[config.mk]
export PLATFORM = ihp-sg13g2
export DESIGN_NAME = dmem_arbiter
export DESIGN_NICKNAME = d
export VERILOG_FILES = /design/src/rtl/dmem_arbiter.sv
export SDC_FILE = /design/constraint.sdc
export NUM_CORES = 1
export LEC_CHECK = 0
export BUFFER_PORTS_ARGS = -buffer_cell sg13g2_buf_2
export CORE_MARGIN = 20
export CORE_UTILIZATION = 35
export CTS_CLUSTER_DIAMETER = 40
export DETAILED_ROUTE_END_ITERATION = 8
export PLACE_DENSITY = 0.83
export SLEW_MARGIN = 20
export SYNTH_ARGS = -nofsm -noshare
export SYNTH_HDL_FRONTEND = slang
export SYNTH_SLANG_ARGS = --single-unit
export TNS_END_PERCENT = 1
[constraint.sdc]
create_clock -name clk_i -period 1.1 [get_ports clk_i]
set_input_delay 0.165 -clock clk_i [delete_from_list [all_inputs] [get_ports clk_i]]
set_output_delay 0.165 -clock clk_i [all_outputs]
set_load 0.005 [all_outputs]
[src/rtl/dmem_arbiter.sv]
// Data-memory port arbiter: CPU MEM stage (priority) vs DMA engine.
// Ports: clk_i/rst_i; cpu_* request/stall/read return; dma_* request/grant/read return;
//   mem_* single-port memory interface with one-cycle read latency.
module dmem_arbiter #(
  parameter int ADDR_W     = 32,
  parameter int DATA_W     = 32,
  parameter int STARVE_MAX = 4,
  parameter int BURST_MAX  = 16
) (
  input  logic              clk_i,
  input  logic              rst_i,
  input  logic              cpu_re_i,
  input  logic              cpu_we_i,
  input  logic [ADDR_W-1:0] cpu_addr_i,
  input  logic [DATA_W-1:0] cpu_wdata_i,
  output logic              cpu_stall_o,
  output logic [DATA_W-1:0] cpu_rdata_o,
  output logic              cpu_rvalid_o,
  input  logic              dma_req_i,
  input  logic              dma_we_i,
  input  logic              dma_lock_i,
  input  logic [ADDR_W-1:0] dma_addr_i,
  input  logic [DATA_W-1:0] dma_wdata_i,
  output logic              dma_gnt_o,
  output logic [DATA_W-1:0] dma_rdata_o,
  output logic              dma_rvalid_o,
  output logic              mem_re_o,
  output logic              mem_we_o,
  output logic [ADDR_W-1:0] mem_addr_o,
  output logic [DATA_W-1:0] mem_wdata_o,
  input  logic [DATA_W-1:0] mem_rdata_i
);

  localparam int SW = $clog2(STARVE_MAX + 1);
  localparam int BW = $clog2(BURST_MAX + 1);
  localparam logic [SW-1:0] STARVE_TOP = SW'(STARVE_MAX);
  // A grant seeing this count is the BURST_MAX-th grant of the lock.
  localparam logic [BW-1:0] BURST_LAST = BW'(BURST_MAX - 1);

  typedef enum logic {
    CPU_PRI,
    DMA_BURST
  } state_e;

  typedef enum logic [1:0] {
    OWN_NONE,
    OWN_CPU,
    OWN_DMA
  } own_e;

  state_e          state_q, state_d;
  own_e            own_q, own_d;
  logic [SW-1:0]   starve_q, starve_d;
  logic [BW-1:0]   burst_q, burst_d;

  logic cpu_act;
  logic dma_win;
  logic cpu_g;
  logic dma_g;

  assign cpu_act = cpu_re_i | cpu_we_i;

  always_comb begin
    dma_win = 1'b0;
    unique case (state_q)
      CPU_PRI:   dma_win = dma_req_i &
                           (~cpu_act | (starve_q == STARVE_TOP));
      DMA_BURST: dma_win = dma_req_i;
    endcase
  end

  assign dma_g = ~rst_i & dma_win;
  assign cpu_g = ~rst_i & cpu_act & ~dma_win;

  always_comb begin
    state_d  = state_q;
    burst_d  = burst_q;
    starve_d = starve_q;
    own_d    = OWN_NONE;

    // Clearing on every DMA grant also covers the post-burst case:
    // the next conflict after a burst always goes to the CPU.
    if (dma_g | ~dma_req_i) begin
      starve_d = '0;
    end else if (cpu_g & (starve_q != STARVE_TOP)) begin
      starve_d = starve_q + 1'b1;
    end

    unique case (state_q)
      CPU_PRI: begin
        if (dma_g & dma_lock_i) begin
          state_d = DMA_BURST;
          burst_d = BW'(1);
        end
      end
      DMA_BURST: begin
        if (~dma_req_i) begin
          state_d = CPU_PRI;
        end else if (dma_g) begin
          burst_d = burst_q + 1'b1;
          if (~dma_lock_i | (burst_q == BURST_LAST)) begin
            state_d = CPU_PRI;
          end
        end
      end
    endcase

    if (cpu_g & cpu_re_i & ~cpu_we_i) begin
      own_d = OWN_CPU;
    end else if (dma_g & ~dma_we_i) begin
      own_d = OWN_DMA;
    end
  end

  always_ff @(posedge clk_i) begin
    if (rst_i) begin
      state_q  <= CPU_PRI;
      own_q    <= OWN_NONE;
      starve_q <= '0;
      burst_q  <= '0;
    end else begin
      state_q  <= state_d;
      own_q    <= own_d;
      starve_q <= starve_d;
      burst_q  <= burst_d;
    end
  end

  assign cpu_stall_o = ~rst_i & cpu_act & ~cpu_g;
  assign dma_gnt_o   = dma_g;

  // A write wins over a read when the CPU sets both enables.
  assign mem_re_o = (cpu_g & cpu_re_i & ~cpu_we_i) |
                    (dma_g & ~dma_we_i);
  assign mem_we_o = (cpu_g & cpu_we_i) | (dma_g & dma_we_i);

  assign mem_addr_o  = rst_i ? '0 :
                       dma_g ? dma_addr_i : cpu_addr_i;
  assign mem_wdata_o = rst_i ? '0 :
                       dma_g ? dma_wdata_i : cpu_wdata_i;

  assign cpu_rdata_o  = rst_i ? '0 : mem_rdata_i;
  assign dma_rdata_o  = rst_i ? '0 : mem_rdata_i;
  assign cpu_rvalid_o = ~rst_i & (own_q == OWN_CPU);
  assign dma_rvalid_o = ~rst_i & (own_q == OWN_DMA);

endmodule

==> results of run 1 <==
## layout make-up
class                           instances  area [µm²]  share of cell area [%]
Sequential cell                        11         539                    7.89
Clock inverter                          1        5.44                  0.0797
Timing Repair Buffer                  364        3560                    52.2
Clock buffer                            3        43.5                   0.638
Multi-Input combinational cell        209        2170                    31.8
Inverter                               79         430                    6.30
Tie cell                               11        79.8                    1.17
## cells in the final DEF, fill, tap and decap left out
master	n
o21ai_1	73
tiehi	11
or4_1	1
buf_4	12
a21oi_1	5
dfrbpq_1	11
buf_2	318
and3_1	2
xnor2_1	1
nor2b_2	1
or3_1	2
nor3_1	7
and2_1	1
inv_1	80
nor2b_1	34
nor2_1	5
nand3b_1	65
nand4_1	1
nand2_1	5
buf_16	3
or2_1	1
a221oi_1	3
nand2b_2	1
buf_8	10
nor2_2	1
buf_1	24
## worst max-delay path by stage
| stage | start | end | slack [ns] | cells past startpoint |
|---|---|---|---|---|
| finish | starve_q[2] | mem_addr_o[22] | -0.37 | 9 |
| global route | starve_q[2] | mem_wdata_o[19] | -0.43 | 8 |
| CTS | starve_q[2] | mem_addr_o[22] | -0.41 | 9 |
| detailed placement | cpu_we_i | mem_addr_o[5] | -0.26 | 9 |
| global placement | cpu_we_i | mem_addr_o[4] | -0.18 | 9 |
| floorplan | starve_q[0] | mem_wdata_o[10] | 0.03 | 8 |
## through the flow
stage | area, µm² | hold slack, ns
2_1_floorplan | 3720 | 0.253
3_3_place_gp | 6560 | 0.302
3_5_place_dp | 6560 | 0.309
4_1_cts | 6730 | 0.148
5_1_grt | 6830 | 0.150
6_report | 6830 | 0.151
## cells by family after synthesis
family / Yosys count / share of synthesized area (%)
AND/OR/NAND/NOR: 127 / 38.1
AO/OA/AOI/OAI: 81 / 20.6
flip-flops: 11 / 14.8
other: 1 / 0.199
buffers and inverters: 139 / 25.8
XOR/XNOR: 1 / 0.398
## routing by layer
metal   vias up  GRT usage [%]  part of all wire [%]
Metal1     1749              -                     -
Metal3       94           17.2                    45
Metal2     1475           29.5                    52
Metal4        0              0                   2.9
Metal5        -              0                     0
## timing repair
item                       in CTS  in global routing
pin swaps                       2                  4
gates resized for setup        19                 13
setup endpoints to repair      74                 91
setup buffers                   2                  3
## sequential cells by signal, indices dropped and copies added, names as in the netlist
signal and count:
burst_q 5, starve_q 3, own_q 2, state_q 1
## power by group through the flow
stage | logic, µW | registers (µW) | clock network (µW)
after floorplan | 340 | 559 | 0
after global placement | 826 | 558 | 0
after detailed placement | 848 | 558 | 0
after CTS | 883 | 551 | 200
after global routing | 973 | 551 | 214
final | 909 | 551 | 196
## worst max-delay path, stage by stage, from the launching register on
cell	delay [ns]
dfrbpq_1	0.18
nor2b_2	0.09
a221oi_1	0.18
buf_1	0.13
o21ai_1	0.09
buf_4	0.12
buf_16	0.09
buf_8	0.07
o21ai_1	0.09
buf_2	0.10
==> flow_summary.yaml, run 1 <==
pwr:
  finalPower_uw: 1660
  power_switching_uw: 462
  power.internal_uw: 1190
  p_sw_share_pct: 27.9
  pwr-share-seq_pct: 33.3
  p_per_area_nw_per_um2: 243
  p_leak_uw: 0.249
  ir_drop_v: 0.00392
  power_frac_comb_pct: 54.9
  clockPowerShare_pct: 11.9
sta:
  fin_worst_skew_ns: 0.000573
  drv_fanout: 0
  hold_viol: 0
  finalSetupTns_ns: -22.35
  worst_slew_pin_slew_ns: 0.215
  fin_crit_sh_pct: 134
  timing.final.ws_setup_ns: -0.370
  rsz0062_at_grt: "true"
  slew_violations: 0
  fmax_ghz: 0.680
  finalSetupViolCount: 70
  relSlewSlack_pct: 91.4
  period_minus_slack_ns: 1.47
worst_setup_path:
  r2r_end: "burst_q[2]"
  endpoint_kind: "primary output"
  rr_worst_depth: 7
  worstPathArrival_ns: 1.31
  worstSetupPathType: "reg -> out"
  cp-start-kind: "flip-flop"
  r2r-start: "starve_q[2]"
  worstPathRequired_ns: 0.94
  ff2ff_setup_slack_ns: -0.05
  crit_path_max_fanout: 8
final_layout:
  fin_util_pct: 68.3
  antenna_cells: 0
  fin_cells: 678
  fin_nets: 846
  area_delta_synth_final_pct: 87.4
  final.fill_count: 566
  drive_gt1_share_pct: 51.0
clock_tree:
  cts_sinks: 11
  clk_path_buf_depth: 2
  clk_pin_slew_worst_paths_ns: 0.04
  cts_root_buffer: "buf_4"
  holdBufCountCts: 0
  insertion_delay_ns: 0.17
  htree_levels: 1
  cts_made_buffers: 3
  cts_tree: "built"
min_path:
  whs_path_depth: 3
  holdCritStartpoint: "dma_lock_i"
  min_to: "state_q"
  hold_class: "in -> reg"
place:
  place_congestion: 0.657
  dp_hpwl_mm: 16.0
  place_ws_ns: -0.260
  dpl.cell_count: 669
  io_buffers: 300
global_route:
  grtUsageTotal_pct: 11.3
  grt_pass1_wl_mm: 24.6
  grt_overflow: 0
  grt_pass1_vias: 3253
  grt_max_degree: 9
  antenna_found_initial: 0
synthesis:
  syn_avg_cell_area_um2: 10.1
  yosys-top-cells-count: "inv_1, o21ai_1, nand3b_1"
  yosysWarningCount: 1
  syn_area_um2: 3640
  post-synth-top-count-cell: "inv_1"
  yosysUniqueCellTypes: 22
  ys.flop_type: "dfrbpq_1"
  synth_area_leaders: "nand3b_1, o21ai_1, dfrbpq_1"
  netlist.area_leader.share_pct: 22.7
  synth_seq_cells: 11
  syn_inst: 360
  seq_area_frac_synth_pct: 14.8
  synth_largest_area_cell: "nand3b_1"
die:
  ioPinCount: 301
  die_area_um2: 20200
  die_x_um: 142
  taps: 0
  fp.coreArea_um2: 10000
  initial_core_util_pct: 36.4
  die_y_um: 142
  row_count: 26
status:
  status: "finished with violations"
  violations: "setup timing"
drt:
  num_vias: 3318
  dr.first_iter.drc_count: 146
  dr_wl_metal3_mm: 8.02
  drt-pass1-iter-count: 4
  wl_per_cell_um: 26.5
  remaining_drc_errors: 0
  routed_via_density: 4.89
  dr_wl_metal4_um: 520
  ant_nets: 0
  wl_metal2_mm: 9.42
  drt-total-wl_mm: 18.0
job:
  maxCapViolations: 0
Power figures use the tool's default switching activity.
==> run 2: changes to the inputs <==
--- a/config.mk
+++ b/config.mk
@@ -10,7 +10,7 @@
 export CORE_UTILIZATION = 35
 export CTS_CLUSTER_DIAMETER = 40
 export DETAILED_ROUTE_END_ITERATION = 8
-export PLACE_DENSITY = 0.83
+export PLACE_DENSITY = 0.84
 export SLEW_MARGIN = 20
 export SYNTH_ARGS = -nofsm -noshare
 export SYNTH_HDL_FRONTEND = slang
==> run 2 against run 1 <==
Compared with the run above:
- the run still ends with setup timing unresolved
- via count is 1.5% higher
- worst hold slack better by 0.016 ns
- design area is 2.6% lower
- maximum frequency is 4.1% higher
- power is 2.8% lower
- cell count is 0.44% lower
- critical path depth is 2 lower
- critical endpoint is now mem_addr_o[31]
==> flow_summary.yaml, run 2 (synthesis gave the netlist of run 1 again) <==
status:
  status: "finished with violations"
  violations: "setup timing"
final_layout:
  final_cell_mix: "buf_2, inv_1, o21ai_1"
  final.fill_count: 567
  largest_reg_flops: 5
  reg.largest.list: "burst_q: 5 flops, starve_q: 3 flops, own_q: 2 flops"
  fin_nets: 843
  mostFrequentLayoutCell: "buf_2"
  fin_cells: 675
  drive_gt1_share_pct: 49.9
  antenna_cells: 0
  area_delta_synth_final_pct: 82.5
  regMostFlops: "burst_q"
drt:
  routed_via_density: 4.99
  ant_nets: 0
  wl_metal2_mm: 9.13
  remaining_drc_errors: 0
  dr.first_iter.drc_count: 214
  dr_wl_metal4_um: 535
  num_vias: 3368
  drt-total-wl_mm: 18.0
  dr_wl_metal3_mm: 8.33
  drt-pass1-iter-count: 4
  wl_per_cell_um: 26.6
sta:
  slew_violations: 0
  worst_slew_pin_slew_ns: 0.226
  fmax_ghz: 0.708
  period_minus_slack_ns: 1.41
  finalSetupViolCount: 70
  finalSetupTns_ns: -18.87
  timing.final.ws_setup_ns: -0.312
  drv_fanout: 0
  rsz0062_at_grt: "true"
  fin_crit_sh_pct: 128
  hold_viol: 0
  relSlewSlack_pct: 91.0
  fin_worst_skew_ns: 0.00439
global_route:
  antenna_found_initial: 0
  grt_pass1_wl_mm: 24.7
  grtUsageTotal_pct: 11.4
  grt_overflow: 0
  grt_max_degree: 9
  grt_pass1_vias: 3207
die:
  initial_core_util_pct: 36.4
  fp.coreArea_um2: 10000
  die_area_um2: 20200
  ioPinCount: 301
  taps: 0
  die_x_um: 142
  row_count: 26
  die_y_um: 142
place:
  dp_hpwl_mm: 16.2
  io_buffers: 300
  dpl.cell_count: 670
  place_congestion: 0.652
pwr:
  ir_drop_v: 0.00275
  p_leak_uw: 0.257
  p_per_area_nw_per_um2: 242
worst_setup_path:
  worstSetupPathType: "reg -> out"
  r2r-start: "starve_q[2]"
  cp_cell_sequence: "nor2b_2 -> a221oi_1 -> o21ai_1 -> buf_4 -> buf_4 -> o21ai_1 -> buf_2"
  crit_path_max_fanout: 7
  worstPathArrival_ns: 1.25
  critPathMaxStageDelay_ns: 0.21
  ff2ff_setup_slack_ns: -0.01
  r2r_end: "burst_q[4]"
  critical-path-top-delay-family: "compound AO/OA/AOI/OAI gates"
  cp-start-kind: "flip-flop"
  endpoint_kind: "primary output"
  worstPathRequired_ns: 0.94
  slowest_stage: "a221oi_1"
  path_buf_inv: 3
  rr_worst_depth: 7
clock_tree:
  htree_levels: 1
  cts_tree: "built"
  clk_path_buf_depth: 2
  cts_sinks: 11
  clk_pin_slew_worst_paths_ns: 0.04
  cts_root_buffer: "buf_4"
  holdBufCountCts: 0
  cts_made_buffers: 3
  insertion_delay_ns: 0.17
job:
  maxCapViolations: 0
min_path:
  whs_path_depth: 3
  hold_class: "in -> reg"
  min_to: "state_q"
  holdCritStartpoint: "dma_lock_i"
## run 2: cell types whose count changed in the layout (fill, tap and decap cells not counted), sizes merged
cell  change
buf       -3
## run 2: how the worst max path moves through the flow
stage,startpoint,endpoint,slack (ns),cells past startpoint
after global placement,dma_req_i,mem_wdata_o[13],-0.12,7
final,starve_q[2],mem_addr_o[31],-0.31,7
after CTS,starve_q[2],mem_wdata_o[13],-0.33,7
after global routing,starve_q[2],mem_wdata_o[12],-0.41,7
after detailed placement,cpu_we_i,mem_wdata_o[21],-0.17,8
after floorplan,starve_q[0],mem_wdata_o[10],0.03,8
## run 2: per-stage QoR
| step | setup WS [ns] | total power [µW] | area, µm² | utilization (%) | hold slack, ns |
|---|---|---|---|---|---|
| 4_1_cts | -0.330 | 1600 | 6590 | 65.9 | 0.157 |
| 3_5_place_dp | -0.167 | 1390 | 6490 | 64.9 | 0.315 |
| 3_3_place_gp | -0.120 | 1370 | 6490 | 64.9 | 0.304 |
| 2_1_floorplan | 0.0329 | 899 | 3720 | - | 0.253 |
| 6_report | -0.312 | 1610 | 6650 | 66.5 | 0.167 |
| 5_1_grt | -0.411 | 1690 | 6650 | 66.5 | 0.172 |
## run 2: timing repair
action                                  CTS  global route
pin swaps                                 3             4
gates resized for setup                   9            10
endpoints found under the setup margin   71            90
setup buffers                             2             0
hold endpoints to repair                  0             0
## run 2: worst register-to-register path: stages (launching register included)
cell and delay, ns:
dfrbpq_1 0.19, nor2b_2 0.09, a221oi_1 0.21, buf_2 0.17, buf_2 0.11, nor2_2 0.06
buf_1 0.09, a21oi_1 0.08
## run 2: area by class of cell
type	instances	area (µm²)	area share, %
repair buffers	361	3380	50.9
multi-input cells	209	2170	32.6
flip-flops and latches	11	539	8.10
inverters	79	432	6.49
tie cells	11	79.8	1.20
clock buffers	3	43.5	0.655
clock inverters	1	5.44	0.0819
## run 2: metal layers
layer / GRT usage, % / part of all wire (%)
Metal2: 28.7 / 51
Metal3: 18.0 / 46
Metal4: 0.0940 / 3.0
Metal5: 0 / 0
## run 2: power by group
| group | internal [µW] | total [µW] | switching [µW] |
|---|---|---|---|
| clock network | 103 | 189 | 86.3 |
| registers | 549 | 552 | 3.14 |
| logic | 507 | 869 | 361 |
| total | 1160 | 1610 | 451 |
==> run 3: changes to the inputs <==
--- a/config.mk
+++ b/config.mk
@@ -10,6 +10,7 @@
 export CORE_UTILIZATION = 35
 export CTS_CLUSTER_DIAMETER = 40
 export DETAILED_ROUTE_END_ITERATION = 8
+export GPL_TIMING_DRIVEN = 0
 export PLACE_DENSITY = 0.84
 export SLEW_MARGIN = 20
 export SYNTH_ARGS = -nofsm -noshare
==> run 3 against run 2 <==
Compared with the run above:
- the flow still finishes with violations (setup timing)
- cell count rose by 5.6%
- via count rose by 5.3%
- first-iteration DRC count fell by 12%
- largest cell class unchanged
- core utilization rose by 5.4 points
- clock power rose by 5%
- flip-flop and latch count did not move
- critical path type unchanged
- design area rose by 8.2%
==> flow_summary.yaml, run 3 (synthesis gave the netlist of run 1 again) <==
drt:
  remaining_drc_errors: 0
  drt-total-wl_mm: 19.1
  dr.first_iter.drc_count: 188
  num_vias: 3548
  routed_via_density: 4.98
  ant_nets: 0
  drt-pass1-iter-count: 4
  wl_per_cell_um: 26.8
sta:
  timing.final.ws_setup_ns: -0.484
  fmax_ghz: 0.631
  fin_worst_skew_ns: 0.00364
  finalSetupTns_ns: -29.25
  drv_fanout: 0
  finalSetupViolCount: 75
  rsz0062_at_grt: "true"
  worst_slew_pin_slew_ns: 0.243
  fin_crit_sh_pct: 144
  relSlewSlack_pct: 90.3
  hold_viol: 0
  slew_violations: 0
  period_minus_slack_ns: 1.58
final_layout:
  fin_nets: 881
  drive_gt1_share_pct: 49.4
  final_cell_mix: "buf_2, inv_1, o21ai_1"
  reg.largest.list: "burst_q: 5 flops, starve_q: 3 flops, own_q: 2 flops"
  fin_cells: 713
  mostFrequentLayoutCell: "buf_2"
  final.fill_count: 529
  largest_reg_flops: 5
  fin_util_pct: 71.9
  regMostFlops: "burst_q"
  finalInstanceArea_um2: 7190
  area_delta_synth_final_pct: 97.5
  antenna_cells: 0
pwr:
  p_leak_uw: 0.237
  ir_drop_v: 0.00294
  finalPower_uw: 1740
  p_per_area_nw_per_um2: 241
worst_setup_path:
  crit_path_max_fanout: 8
  slowest_stage: "dfrbpq_2"
  critPathMaxStageDelay_ns: 0.19
  cp_cell_sequence: "nor2b_2 -> a221oi_1 -> buf_2 -> buf_8 -> o21ai_1 -> buf_8 -> buf_16 -> buf_16 -> buf_16 -> o21ai_1 -> buf_2"
  crit_top_cell: "buf_16"
  startpoint: "starve_q[2]"
  worstSetupPathType: "reg -> out"
  cp-start-kind: "flip-flop"
  worstPathRequired_ns: 0.94
  worstPathArrival_ns: 1.42
  endpoint_kind: "primary output"
  r2r-start: "starve_q[2]"
die:
  initial_core_util_pct: 36.4
  die_y_um: 142
  die_area_um2: 20200
  taps: 0
  ioPinCount: 301
  fp.coreArea_um2: 10000
  die_x_um: 142
  row_count: 26
place:
  io_buffers: 300
  dp_hpwl_mm: 16.9
  postPlaceCellArea_um2: 6630
  place_congestion: 0.649
  dpl.cell_count: 696
min_path:
  holdCritStartpoint: "dma_lock_i"
  hold_class: "in -> reg"
job:
  maxCapViolations: 0
status:
  status: "finished with violations"
  violations: "setup timing"
global_route:
  grt_pass1_wl_mm: 26.5
  grt_overflow: 0
  grt_max_degree: 9
  grt_pass1_vias: 3463
  antenna_found_initial: 0
  grtUsageTotal_pct: 12.2
clock_tree:
  cts_tree: "built"
  cts_root_buffer: "buf_4"
  htree_levels: 1
  cts_made_buffers: 3
  clk_path_buf_depth: 2
  insertion_delay_ns: 0.18
  cts_sinks: 11
  clk_pin_slew_worst_paths_ns: 0.05
## run 3: cell type report
cell class / instances / area, µm² / area share [%]
Timing Repair Buffer: 340 / 3340 / 46.5
Multi-Input combinational cell: 209 / 2180 / 30.3
Buffer: 59 / 570 / 7.92
Sequential cell: 11 / 544 / 7.57
Inverter: 79 / 430 / 5.98
Tie cell: 11 / 79.8 / 1.11
Clock buffer: 3 / 43.5 / 0.605
Clock inverter: 1 / 5.44 / 0.0757
## run 3: final timing paths
kind / to / slack, ns / cells after the start
max: mem_wdata_o[10] / -0.48 / 11
min: state_q / 0.15 / 3
max reg2reg: own_q[0] / -0.11 / 10
min reg2reg: burst_q[3] / 0.33 / 2
## run 3: metrics by stage
step                      hold slack, ns  setup WS [ns]
final                              0.150         -0.484
after global routing               0.141         -0.572
after CTS                          0.142         -0.519
after detailed placement           0.307         -0.835
after global placement             0.304         -0.266
after floorplan                    0.253         0.0329
## run 3: what timing repair did
item	in CTS	in global routing
setup buffers	11	3
pin swaps	7	5
setup endpoints to repair	119	101
gates resized for setup	53	19
endpoints found under the hold margin	0	0
hold buffers	0	0
cloned	0	0
## run 3: critical path: cells and delay by family, from the launching register on
family / cells / cell delay, ns
buf+inv: 7 / 0.63
simple gates: 1 / 0.08
compound gates: 3 / 0.33
flops: 1 / 0.19
## run 3: per-layer routing
| layer | vias to the layer above | track usage [%] | wire [µm] |
|---|---|---|---|
| Metal5 | - | 0 | 0 |
| Metal4 | 0 | 0.634 | 1180 |
| Metal3 | 164 | 19.5 | 8730 |
| Metal2 | 1562 | 30.2 | 9220 |
| Metal1 | 1822 | - | - |
## run 3: power breakdown
part           total, µW  internal, µW  switching [µW]
Sequential           554           550            4.13
Combinational        982           590             392
Clock                199           103            96.1
Total               1740          1240             492
